File: src/rtl/mem_arb_pkg.sv
// Shared types and default sizing for the fetch/data memory port arbiter.
package mem_arb_pkg;

  typedef enum logic [1:0] {
    SEL    = 2'd0,
    D_BUSY = 2'd1,
    I_BUSY = 2'd2,
    ADV    = 2'd3
  } arb_state_e;

  localparam int unsigned DEF_ADDR_W  = 32;
  localparam int unsigned DEF_DATA_W  = 32;
  localparam int unsigned DEF_TIMEOUT = 16;

endpackage

File: src/rtl/mem_arb_watchdog.sv
// Saturating count of consecutive memory wait cycles with a sticky timeout flag.
module mem_arb_watchdog
  import mem_arb_pkg::*;
#(
  parameter int unsigned TIMEOUT = DEF_TIMEOUT
) (
  input  logic CLK,
  input  logic RST_N,
  input  logic clr,
  input  logic en,
  output logic timeout_flag
);

  localparam int unsigned CNT_W = $clog2(TIMEOUT + 1);

  logic [CNT_W-1:0] cnt;
  logic [CNT_W-1:0] cnt_inc;

  function automatic logic [CNT_W-1:0] sat_inc(input logic [CNT_W-1:0] v);
    return (v == CNT_W'(TIMEOUT)) ? v : v + 1'b1;
  endfunction

  assign cnt_inc = sat_inc(cnt);

  always_ff @(posedge CLK or negedge RST_N) begin
    if (!RST_N) begin
      cnt          <= '0;
      timeout_flag <= 1'b0;
    end else if (clr) begin
      cnt <= '0;
    end else if (en) begin
      cnt <= cnt_inc;
      if (cnt_inc == CNT_W'(TIMEOUT))
        timeout_flag <= 1'b1;
    end
  end

endmodule

File: src/rtl/mem_port_arbiter.sv
// Serialises one data access then one fetch onto a single-port memory and
// pulses advance once both have completed.
module mem_port_arbiter
  import mem_arb_pkg::*;
#(
  parameter int unsigned ADDR_W  = DEF_ADDR_W,
  parameter int unsigned DATA_W  = DEF_DATA_W,
  parameter int unsigned TIMEOUT = DEF_TIMEOUT
) (
  input  logic              CLK,
  input  logic              RST_N,
  input  logic [ADDR_W-1:0] if_addr,
  input  logic              d_read,
  input  logic              d_write,
  input  logic [ADDR_W-1:0] d_addr,
  input  logic [DATA_W-1:0] d_wdata,
  output logic              mem_req,
  output logic              mem_we,
  output logic [ADDR_W-1:0] mem_addr,
  output logic [DATA_W-1:0] mem_wdata,
  input  logic              mem_ready,
  input  logic [DATA_W-1:0] mem_rdata,
  output logic [DATA_W-1:0] instr,
  output logic [DATA_W-1:0] d_rdata,
  output logic              advance,
  output logic              err_conflict,
  output logic              err_timeout,
  output logic [31:0]       stall_cnt
);

  arb_state_e state, state_nxt;
  logic       is_read;
  logic       wd_clr;
  logic       wd_en;

  always_ff @(posedge CLK or negedge RST_N) begin
    if (!RST_N) state <= SEL;
    else        state <= state_nxt;
  end

  always_comb begin
    state_nxt = state;
    case (state)
      SEL:     state_nxt = (d_read || d_write) ? D_BUSY : I_BUSY;
      D_BUSY:  if (mem_ready) state_nxt = I_BUSY;
      I_BUSY:  if (mem_ready) state_nxt = ADV;
      ADV:     state_nxt = SEL;
      default: state_nxt = SEL;
    endcase
  end

  // Request/holding registers: the store wins over a simultaneous load.
  always_ff @(posedge CLK or negedge RST_N) begin
    if (!RST_N) begin
      mem_req      <= 1'b0;
      mem_we       <= 1'b0;
      mem_addr     <= '0;
      mem_wdata    <= '0;
      instr        <= '0;
      d_rdata      <= '0;
      advance      <= 1'b0;
      err_conflict <= 1'b0;
      is_read      <= 1'b0;
    end else begin
      advance <= 1'b0;
      case (state)
        SEL: begin
          mem_req <= 1'b1;
          if (d_write) begin
            mem_we    <= 1'b1;
            mem_addr  <= d_addr;
            mem_wdata <= d_wdata;
            is_read   <= 1'b0;
          end else if (d_read) begin
            mem_we    <= 1'b0;
            mem_addr  <= d_addr;
            mem_wdata <= '0;
            is_read   <= 1'b1;
          end else begin
            mem_we    <= 1'b0;
            mem_addr  <= if_addr;
            mem_wdata <= '0;
            is_read   <= 1'b0;
          end
          if (d_read && d_write)
            err_conflict <= 1'b1;
        end
        D_BUSY: begin
          if (mem_ready) begin
            if (is_read)
              d_rdata <= mem_rdata;
            mem_addr  <= if_addr;
            mem_we    <= 1'b0;
            mem_wdata <= '0;
          end
        end
        I_BUSY: begin
          if (mem_ready) begin
            instr   <= mem_rdata;
            mem_req <= 1'b0;
            advance <= 1'b1;
          end
        end
        default: ;
      endcase
    end
  end

  always_ff @(posedge CLK or negedge RST_N) begin
    if (!RST_N)        stall_cnt <= '0;
    else if (!advance) stall_cnt <= stall_cnt + 32'd1;
  end

  assign wd_clr = (state == SEL) || (mem_req && mem_ready);
  assign wd_en  = mem_req;

  mem_arb_watchdog #(
    .TIMEOUT (TIMEOUT)
  ) u_watchdog (
    .CLK          (CLK),
    .RST_N        (RST_N),
    .clr          (wd_clr),
    .en           (wd_en),
    .timeout_flag (err_timeout)
  );

endmodule

File: config.mk
export PLATFORM = ihp-sg13g2
export DESIGN_NAME = mem_port_arbiter
export DESIGN_NICKNAME = d
export VERILOG_FILES = /design/src/rtl/mem_arb_pkg.sv /design/src/rtl/mem_arb_watchdog.sv /design/src/rtl/mem_port_arbiter.sv
export SDC_FILE = /design/constraint.sdc
export NUM_CORES = 1
export LEC_CHECK = 0
export BUFFER_PORTS_ARGS = -buffer_cell sg13g2_buf_2
export CORE_ASPECT_RATIO = 0.8
export CORE_MARGIN = 24
export CORE_UTILIZATION = 50
export CTS_BUF_LIST = sg13g2_buf_16
export DETAILED_ROUTE_END_ITERATION = 10
export PLACE_DENSITY_LB_ADDON = 0.1
export RECOVER_POWER = 50
export SLEW_MARGIN = 5
export SYNTH_ARGS = -nofsm -noshare
export SYNTH_HDL_FRONTEND = slang
export SYNTH_SLANG_ARGS = --single-unit
File: constraint.sdc
create_clock -name CLK -period 1.7 [get_ports CLK]
set_clock_uncertainty 0.1 [all_clocks]
set_input_delay 0.34 -clock CLK [delete_from_list [all_inputs] [get_ports CLK]]
set_output_delay 0.34 -clock CLK [all_outputs]
set_load 0.02 [all_outputs]
# --- Yosys cells after proc, flatten, opt, wreduce, memory -nomap -nowiden ---
# Cells that the tools add are included.
classes:
  add_sub_neg: 2
  eq_ne: 7
  mux: 22
  bitwise: 1
  reduce_logical: 15
op_table:
  columns: ["cell", "count"]
  rows:
  - ["32-bit two-way mux", 5]
  - ["32-bit case mux with 2 select lines", 2]
  - ["32-bit by 1-bit adder with 32-bit output, second input constant", 1]
  - ["5-bit two-way mux", 3]
  - ["5-bit == test, second input constant", 2]
  - ["2-bit AND reduction", 5]
  - ["2-bit case mux with 4 select lines", 1]
  - ["1-bit two-way mux", 6]
  - ["2-bit two-way mux", 3]
  - ["3-bit AND reduction", 2]
  - ["2-bit nonzero test", 3]
  - ["5-bit by 1-bit adder with 5-bit output, second input constant", 1]
  - ["2-bit == test, second input constant", 2]
  - ["2-bit inequality test, second input constant", 2]
  - ["1-bit case mux with 2 select lines", 2]
  - ["2-bit by 1-bit == test with 1-bit output, second input constant", 1]
  - ["1-bit logical AND", 2]
  - ["2-bit logical NOT", 1]
  - ["1-bit logical OR", 2]
  - ["1-bit NOT", 1]
totals:
  register_bits: 173
  in_bits: 133
  output_inout_bits: 165
  wordCells: 60

# --- Depth between registers and ports, before layout ---
# Gate-level depths: netlist of run 1.
logic_depth:
  ltp_word: 4
  ltp_mapped: 7
  ltp_nobuf: 4

# --- Modules after synthesis ---
# From an unflattened synthesis of run 1, not the netlist that was laid out.
hier_totals:
  cells_unflattened: 535
  hier_area_um2: 13260.2
by_module_without_submodules:
  columns: ["mod", "n_inst", "cells_each", "area_per_inst_um2", "seq_area_each_um2"]
  rows:
  - ["mem_port_arbiter", 1, 505, 12735.9, 8181.1]
  - ["mem_arb_watchdog", 1, 30, 524.4, 293.9]

# --- Least setup slack after synthesis of run 1 ---
# OpenSTA, ideal clock, no wires.
synth_path:
  path_kind: "register -> register"
  from: "register stall_cnt[7]"
  to: "register stall_cnt[30]"
  setup_time_ns: 0.125
  t_arrival_ns: 1.142
  required_ns: 1.475
  setup_slack_ns: 0.333
  path_stages_with_launch: 6
  path_buffers: 1
  period_less_slack_ns: 1.367
  path_cell_list: "dfrbpq_1 -> nand4_1 -> or4_2 -> buf_4 -> nor4_1 -> xor2_1"
synth_via:
  elab_chain_cells: 1
synth_lines:
  columns: ["element", "line", "source"]
  rows:
  - ["start, declared", "mem_port_arbiter.sv:28", "output logic [31:0] stall_cnt"]
  - ["start signal, assigned", "mem_port_arbiter.sv:111", "else if (!advance) stall_cnt <= stall_cnt + 32'd1;"]
  - ["32-bit by 1-bit adder with 32-bit output", "mem_port_arbiter.sv:111", null]
# No other way between the ends.
# A chain may end at the register's enable or synchronous reset.

# --- Final worst setup path of run 1 ---
layout_path:
  from: "register stall_cnt[5]"
  to: "register stall_cnt[17]"
# Same word-level chain as after synthesis.

==> metrics.csv, run 1 <==
metric,value,unit
synthSimpleGateAreaFrac,5.42,%
worst_pin_slew,345,ps
reg2reg_depth,5,
drive_above_1_share,31.4,%
hold_class,in -> reg,
violations,max-fanout violations,
grt_use_metal3,15.6,%
cts_buffer_depth,3,
critical_path_class,reg -> reg,
drtIter0Drc,260,
grtUsageTotal,9.43,%
row_count,37,
syn-cell-area,13000,µm²
synth.distinct_cells,29,
postLayoutSetupSlackWorst,207,ps
drc,0,
slew_violations,0,
grt_use_metal2,22.8,%
metal2Wirelength,17000,µm
seq_area_frac_synth,65.0,%
initial_core_util,51.6,%
grt_overflow,0,
yosys_most_used_dff,dfrbpq_1,
min_delay_worst_endpoint,mem_wdata[9]$_DFFE_PN0P_,
critPathLaunch,stall_cnt[5]$_DFFE_PN0N_,
n_fill_cell,1076,
place_inst,869,
wirelength,31900,µm
power_density,1010,nW/µm²
mostFrequentLayoutCells,"buf_2, dfrbpq_1, mux2_1, buf_1, inv_1",
path_delay_family,simple AND/OR/NAND/NOR gates,
max-slew-margin-rel,86.2,%
diodes,0,
synth_xor_xnor_area_share,3.56,%
slowest_stage,nor4_2,
p_leak,604,nW
cts.sinks,173,
dr_wl_metal3,14500,µm
ios,298,
first_global_vias,6004,
utilization,72.1,%
outcome,finished with violations,
dieArea,44000,µm²
yosysTopAreaCell,dfrbpq_1,
cts-root-buf,buf_16,
synth.avg_cell_area,24.5,µm²
drv_cap,0,
final_cells,931,
fp.dieW,229,µm
synth_top_area_share,65.0,%
path_clk_slew,20,ps
worstPathRequired,1760,ps
r2r_end,stall_cnt[17]$_DFFE_PN0N_,
grt_pass1_wl,46200,µm
synthMuxAreaShare,18.1,%
antenna_found_initial,0,
final-hold-violation-count,0,
fanout_violations,1,
grt_max_degree,17,
core,25200,µm²
top_usage_layer,Metal2,
cts_tree,built,
rsz0062_at_grt,no,
finalSetupTns,0,ps
hpwlAfterDp,25800,µm
cp.arrival,1550,ps
htreeDepth,5,
ys_seq_elements,173,
synth-compound-area-share,4.08,%
vias_per_cell,5.81,
setup_viol,0,
worstPathCellList,nand4_1 > buf_1 > nor4_2 > nand4_1 > xnor2_1,
postCtsHoldBufs,0,
synth.area.top_cells,"dfrbpq_1, mux2_1, a22oi_1",
cts_setup_buffers,0,
period_minus_slack,1490,ps
insertion_delay,280,ps
cp-start-kind,flip-flop,
path_buf_inv,1,
r2r_slack,210,ps
nWellTaps,0,
synth_cells,533,
areaGrowthSynthToFinish,39.7,%
numCtsBuffers,49,
r2r-start,stall_cnt[5]$_DFFE_PN0N_,
fmax,670,MHz
use_metal4,0,%
avgRoutedWirePerCell,34.2,µm
gp_congestion,0.603,
place_ws,197,ps
vdd_drop_max,10.8,mV
drt_pass1_iterations,4,
hold_start,d_wdata[9],
wl_metal4,321,µm
drtAntennaViolNets,0,
numPortBuffers,297,
vias,5408,
worst_hold_path.num_cells,3,
synth_comb_area_leader,multiplexers,
ctsResizeCount,0,
syn_nets,666,
final_nets,1053,
worstPathMaxFanout,8,
worstSetupEndpointType,flip-flop,
finalCritPeriodShare,87.8,%
yosys_warnings,1,
cpPeakStageDelay,330,ps
final_common_cell,buf_2,
die_h,192,µm
power,18.4,mW
crit_top_cell,nand4_1,
==> final cells by class <==
class	instances	area, µm²	area share, %
inverter	43	234	1.29
sequential	173	8480	46.6
timing repair buffer	368	3140	17.2
clock inverter	13	70.8	0.389
multi-input combinational	285	4060	22.3
clock buffer	49	2220	12.2
==> worst max path at each step <==
| stage | endpoint | slack (ps) | depth (start not counted) |
|---|---|---|---|
| after global placement | mem_addr[11]$_DFFE_PN0P_ | 290 | 7 |
| after CTS | stall_cnt[17]$_DFFE_PN0N_ | 200 | 5 |
| after detailed placement | stall_cnt[17]$_DFFE_PN0N_ | 200 | 5 |
| after global routing | stall_cnt[17]$_DFFE_PN0N_ | 60 | 5 |
| after floorplan | stall_cnt[30]$_DFFE_PN0N_ | 330 | 5 |
| final | stall_cnt[17]$_DFFE_PN0N_ | 210 | 5 |
==> sequential cells by signal, indices dropped and copies added (netlist names) <==
register                 cells
stall_cnt                   32
is_read                      1
mem_we                       1
instr                       32
advance                      1
mem_req                      1
u_watchdog.timeout_flag      1
state                        2
err_conflict                 1
u_watchdog.cnt               5
mem_addr                    32
mem_wdata                   32
d_rdata                     32
==> metal layers <==
metal / vias to the layer above / share of wire (%)
Metal5: - / 0.013
Metal2: 2537 / 53
Metal3: 82 / 46
Metal4: 2 / 1.0
Metal1: 2787 / -
==> worst min-delay path, stage by stage <==
cell and delay [ps]:
buf_2 60, a22oi_1 60, inv_1 30
==> cells by family after synthesis <==
family          after synthesis
flops                       173
simple gates                 74
compound gates               49
buf+inv                      75
xor+xnor                     32
mux                         130
==> where the power goes <==
part	total, mW	internal, mW	switching (mW)
combinational	4.28	1.96	2.32
sequential	8.42	7.78	0.637
clock	5.74	4.19	1.54
total	18.4	13.9	4.50
==> synthesized netlist by cell type, drive strengths merged, types with 3 or more instances <==
cell type and count:
xor2 10, and4 3, a21oi 4, a22oi 35, dfrbpq 173, nor3 10, nor2b 3, nor2 14
xnor2 22, nand4 11, mux2 130, inv 43, o21ai 4, nand3 7, a21o 4, buf 32
nor4 4, nand2 12
==> through the flow <==
| stage | instance area [µm²] | hold WS, ps |
|---|---|---|
| 3_3_place_gp | 16000 | 171 |
| 6_report | 18200 | 135 |
| 5_1_grt | 18200 | 120 |
| 3_5_place_dp | 16000 | 175 |
| 4_1_cts | 18300 | 98.4 |
| 2_1_floorplan | 13000 | 198 |
No activity file was read; power rests on OpenSTA's default activity.
==> run 2: changes to the inputs <==
--- a/config.mk
+++ b/config.mk
@@ -11,7 +11,7 @@
 export CORE_UTILIZATION = 50
 export CTS_BUF_LIST = sg13g2_buf_16
 export DETAILED_ROUTE_END_ITERATION = 10
-export PLACE_DENSITY_LB_ADDON = 0.1
+export PLACE_DENSITY = 0.91
 export RECOVER_POWER = 50
 export SLEW_MARGIN = 5
 export SYNTH_ARGS = -nofsm -noshare
==> run 2 against run 1 <==
Against the previous run:
- the flow still finishes with violations (max-fanout violations)
- sequential share of layout area did not move
- cell area unchanged
- fmax is 3.4% lower
- clock-buffer cell count did not move
- routed wire length grew 1.5%
- utilization unchanged
- global-route usage grew 0.15 points
- first-iteration DRC count shrank 7.7%
- critical endpoint is now stall_cnt[21]$_DFFE_PN0N_
- combinational power increased by 1%
- flip-flop and latch count did not move
- highest routed layer is now Metal4
- sequential power up 0.5%
- die area stayed put
==> metrics.csv, run 2 (same netlist as run 1, synthesis figures left out) <==
metric,value,unit,change
outcome,finished with violations,,
violations,max-fanout violations,,
grt_use_metal2,21.6,%,-1.3 points
fmax,647,MHz,-3.4%
place_ws,163,ps,-34.3 ps
max-slew-margin-rel,87.6,%,+1.4 points
cp-start-kind,flip-flop,,
whs,133,ps,-1.79 ps
worstSetupEndpointType,flip-flop,,
gp_congestion,0.617,,+2.4%
grt_overflow,0,,unchanged
ios,298,,unchanged
critical_path_class,reg -> reg,,
insertion_delay,280,ps,about the same
fanout_violations,1,,unchanged
nWellTaps,0,,unchanged
diodes,0,,unchanged
grtUsageTotal,9.59,%,+0.15 points
wirelength,32400,µm,+1.5%
final-hold-violation-count,0,,unchanged
initial_core_util,51.6,%,unchanged
areaGrowthSynthToFinish,39.7,%,unchanged
row_count,37,,unchanged
cts.sinks,173,,unchanged
drt_pass1_iterations,4,,unchanged
core,25200,µm²,unchanged
worstPathRequired,1760,ps,about the same
power_density,1020,nW/µm²,+0.52%
fin_area,18200,µm²,unchanged
cts_tree,built,,
numPortBuffers,297,,unchanged
p_leak,629,nW,+4.2%
first_global_vias,6069,,+1.1%
final_nets,1050,,-0.28%
vias,5371,,-0.68%
slowest_stage,or4_2,,
period_minus_slack,1540,ps,+52.0 ps
setup_viol,0,,unchanged
drtIter0Drc,240,,-7.7%
cts-root-buf,buf_16,,
vdd_drop_max,9.95,mV,-7.8%
drive_above_1_share,32.1,%,+0.75 points
worst_pin_slew,311,ps,-33.9 ps
hpwlAfterDp,25300,µm,-1.7%
numCtsBuffers,49,,unchanged
htreeDepth,5,,unchanged
cp.arrival,1600,ps,+50 ps
ctsResizeCount,0,,unchanged
grt_use_metal3,17.2,%,+1.5 points
grt_pass1_wl,47000,µm,+1.7%
postPlaceCellArea,16000,µm²,unchanged
cpPeakStageDelay,370,ps,+40 ps
worstPathCellList,nand4_1 > or4_2 > buf_1 > nor3_1 > xor2_1,,
hold_class,in -> reg,,
path_clk_slew,20,ps,about the same
r2r_slack,160,ps,-50 ps
drv_cap,0,,unchanged
die_h,192,µm,unchanged
final_common_cell,buf_2,,
cts_setup_buffers,0,,unchanged
slew_violations,0,,unchanged
vias_per_cell,5.79,,-0.36%
worstPathMaxFanout,7,,-1
finalCritPeriodShare,90.9,%,+3.1 points
grt_max_degree,17,,unchanged
antenna_found_initial,0,,unchanged
fp.dieW,229,µm,unchanged
cts_buffer_depth,3,,unchanged
finalSetupTns,0,ps,unchanged
postLayoutSetupSlackWorst,155,ps,-52.0 ps
mostFrequentLayoutCells,"buf_2, dfrbpq_1, mux2_1, buf_1, inv_1",,
avgRoutedWirePerCell,34.9,µm,+1.9%
postCtsHoldBufs,0,,unchanged
rsz0062_at_grt,no,,
use_metal4,0,%,unchanged
drtAntennaViolNets,0,,unchanged
top_usage_layer,Metal2,,
dieArea,44000,µm²,unchanged
power,18.5,mW,+0.52%
drc,0,,unchanged
[run 2: worst max-delay path: cells and delay by family, from the launching register on]
kind	cells	cell delay, ps
and+or+nand+nor	3	820
DFF	1	250
buffers and inverters	1	130
xor gates and xnor gates	1	120
[run 2: stage by stage]
stage          instances  util [%]
6_report             928      72.1
2_1_floorplan        533         -
4_1_cts              927      72.6
3_3_place_gp         865      63.5
5_1_grt              928      72.1
3_5_place_dp         865      63.5
[run 2: worst paths after layout]
check / from / endpoint / depth (start not counted)
max: stall_cnt[3]$_DFFE_PN0N_ / stall_cnt[21]$_DFFE_PN0N_ / 5
min: d_wdata[13] / mem_wdata[13]$_DFFE_PN0P_ / 3
max reg2reg: stall_cnt[3]$_DFFE_PN0N_ / stall_cnt[21]$_DFFE_PN0N_ / 5
min reg2reg: stall_cnt[31]$_DFFE_PN0N_ / stall_cnt[31]$_DFFE_PN0N_ / 1
max in group asynchronous: RST_N / d_rdata[6]$_DFFE_PN0P_ / 4
min in group asynchronous: RST_N / u_watchdog.cnt[4]$_DFFE_PN0P_ / 2
[run 2: routing by layer]
layer / part of all wire, % / wire length, µm
Metal2: 49 / 16000
Metal3: 50 / 16100
Metal4: 0.72 / 234
Metal5: 0 / 0
[run 2: where the power goes]
part           internal [mW]  switching, mW  total (mW)
logic                   2.00           2.34        4.34
clock network           4.19           1.55        5.74
registers               7.78          0.674        8.46
[run 2: cell type report]
type                            count  area, µm²
Timing Repair Buffer              365       3140
Multi-Input combinational cell    285       4060
Sequential cell                   173       8480
Inverter                           43        234
Fill cell                         958       7040
Clock inverter                     13       70.8
Clock buffer                       49       2220
==> run 3: changes to the inputs <==
--- a/config.mk
+++ b/config.mk
@@ -6,13 +6,16 @@
 export NUM_CORES = 1
 export LEC_CHECK = 0
 export BUFFER_PORTS_ARGS = -buffer_cell sg13g2_buf_2
+export CELL_PAD_IN_SITES_DETAIL_PLACEMENT = 1
+export CELL_PAD_IN_SITES_GLOBAL_PLACEMENT = 1
 export CORE_ASPECT_RATIO = 0.8
 export CORE_MARGIN = 24
-export CORE_UTILIZATION = 50
+export CORE_UTILIZATION = 40
 export CTS_BUF_LIST = sg13g2_buf_16
 export DETAILED_ROUTE_END_ITERATION = 10
-export PLACE_DENSITY = 0.91
+export PLACE_DENSITY = 0.9
 export RECOVER_POWER = 50
+export SKIP_LAST_GASP = 1
 export SLEW_MARGIN = 5
 export SYNTH_ARGS = -nofsm -noshare
 export SYNTH_HDL_FRONTEND = slang
==> run 3 against run 2 <==
Against the previous run:
- critical path type unchanged
- sequential share of layout area fell by 0.13 points
- hold slack better by 2.8 ps
- fmax down 1.9%
- utilization fell by 15 points
- first-iteration DRC count grew 20%
- the run still ends with max-fanout violations unresolved
==> metrics.csv, run 3 (same netlist as run 1, synthesis figures left out) <==
metric,value,unit,change
hold_class,in -> reg,,
path_clk_slew,20,ps,about the same
outcome,finished with violations,,
hpwlAfterDp,28400,µm,+12%
finalCritPeriodShare,92.6,%,+1.8 points
min_delay_worst_endpoint,mem_wdata[5]$_DFFE_PN0P_,,
place_ws,216,ps,+53.4 ps
final-hold-violation-count,0,,unchanged
final_nets,1057,,+0.67%
hold_start,d_wdata[5],,
rsz0062_at_grt,no,,
reg2reg_depth,5,,unchanged
period_minus_slack,1570,ps,+30.1 ps
p_leak,937,nW,+49%
drtAntennaViolNets,0,,unchanged
fanout_violations,1,,unchanged
utilization,57.0,%,-15 points
n_fill_cell,1884,,+97%
cts_buffer_depth,3,,unchanged
dr_wl_metal3,17600,µm,+9.3%
worstPathCellList,nand4_1 > or4_2 > buf_1 > nor3_1 > xor2_1,,
dieArea,52300,µm²,+19%
initial_core_util,40.7,%,-11 points
htreeDepth,5,,unchanged
wirelength,37000,µm,+14%
worstSetupEndpointType,flip-flop,,
vdd_drop_max,10.1,mV,+1.5%
core,32000,µm²,+27%
postCtsHoldBufs,0,,unchanged
areaGrowthSynthToFinish,40.1,%,
avgRoutedWirePerCell,39.6,µm,+14%
power_density,1030,nW/µm²,+0.67%
diodes,0,,unchanged
drc,0,,unchanged
grt_max_degree,17,,unchanged
critical_path_class,reg -> reg,,
r2r_slack,130,ps,-30 ps
cts.sinks,173,,unchanged
worst_pin_slew,411,ps,+99.5 ps
postLayoutSetupSlackWorst,125,ps,-30.1 ps
slowest_stage,or4_2,,
fp.dieW,250,µm,+9.3%
cp-start-kind,flip-flop,,
antenna_found_initial,0,,unchanged
r2r_end,stall_cnt[24]$_DFFE_PN0N_,,
cpPeakStageDelay,390,ps,+20 ps
mostFrequentLayoutCells,"buf_2, dfrbpq_1, buf_1, mux2_1, inv_1",,
final_common_cell,buf_2,,
vias_per_cell,6.00,,+3.6%
drive_above_1_share,30.9,%,-1.2 points
drv_cap,0,,unchanged
violations,max-fanout violations,,
cts_setup_buffers,0,,unchanged
ctsResizeCount,0,,unchanged
metal2Wirelength,19000,µm,+19%
first_global_vias,6276,,+3.4%
drtIter0Drc,289,,+20%
wl_metal4,370,µm,+58%
place_inst,873,,+0.92%
r2r-start,stall_cnt[8]$_DFFE_PN0N_,,
gp_congestion,0.628,,+1.7%
final_cells,935,,+0.75%
worst_hold_path.num_cells,3,,unchanged
setup_viol,0,,unchanged
worstPathRequired,1760,ps,about the same
numCtsBuffers,49,,unchanged
finalSetupTns,0,ps,unchanged
max-slew-margin-rel,83.6,%,-4.0 points
row_count,42,,+14%
postPlaceCellArea,16100,µm²,+0.66%
slew_violations,0,,unchanged
insertion_delay,290,ps,about the same
grt_pass1_wl,53600,µm,+14%
cts-root-buf,buf_16,,
grt_overflow,0,,unchanged
vias,5606,,+4.4%
cp.arrival,1640,ps,+40 ps
cts_tree,built,,
worstPathMaxFanout,8,,+1
die_h,209,µm,+8.9%
numPortBuffers,297,,unchanged
grtUsageTotal,9.19,%,-0.40 points
ios,298,,unchanged
fmax,635,MHz,-1.9%
fin_area,18300,µm²,+0.29%
nWellTaps,0,,unchanged
drt_pass1_iterations,4,,unchanged
==> run 3: cell types whose count changed in the layout (fill, tap and decap cells not counted) <==
cell,delta
buf_2,-9
buf_1,+16
buf_8,+2
buf_4,-2
==> run 3: area by class of cell <==
type                    count  area, µm²  share of cell area (%)
multi-input cells         285       4060                    22.3
clock buffers              49       2220                    12.2
clock inverters            13       70.8                   0.388
flip-flops and latches    173       8480                    46.4
inverters                  43        234                    1.28
repair buffers            372       3190                    17.5
==> run 3: how the worst max path moves through the flow <==
stage / startpoint / slack [ps] / endpoint
detailed placement: d_write / 220 / mem_addr[15]$_DFFE_PN0P_
global route: stall_cnt[8]$_DFFE_PN0N_ / 50 / stall_cnt[24]$_DFFE_PN0N_
finish: stall_cnt[8]$_DFFE_PN0N_ / 130 / stall_cnt[24]$_DFFE_PN0N_
CTS: stall_cnt[8]$_DFFE_PN0N_ / 150 / stall_cnt[24]$_DFFE_PN0N_
global placement: d_write / 250 / mem_addr[18]$_DFFE_PN0P_
floorplan: stall_cnt[7]$_DFFE_PN0N_ / 330 / stall_cnt[30]$_DFFE_PN0N_
==> run 3: routing by layer <==
layer | vias to the layer above | share of wire (%) | global-route usage, %
Metal5 | - | 0.051 | 0
Metal2 | 2726 | 51 | 21.5
Metal3 | 75 | 48 | 15.7
Metal4 | 2 | 1.0 | 0.0735
Metal1 | 2803 | - | -
==> run 3: stage by stage <==
stage / hold WS, ps / total power, mW
after floorplan: 198 / 10.9
after global placement: 175 / 12.9
after detailed placement: 175 / 13.1
after CTS: 113 / 19.0
after global routing: 110 / 19.4
final: 136 / 18.7
==> run 3: power by group <==
group	internal, mW	switching (mW)
registers	7.78	0.694
logic	2.01	2.47
clock network	4.19	1.57
==> run 3: worst max-delay path: cells and delay by family (launching register included) <==
kind | cells | cell delay (ps)
xor gates and xnor gates | 1 | 130
buffers and inverters | 1 | 130
DFF | 1 | 240
and+or+nand+nor | 3 | 850
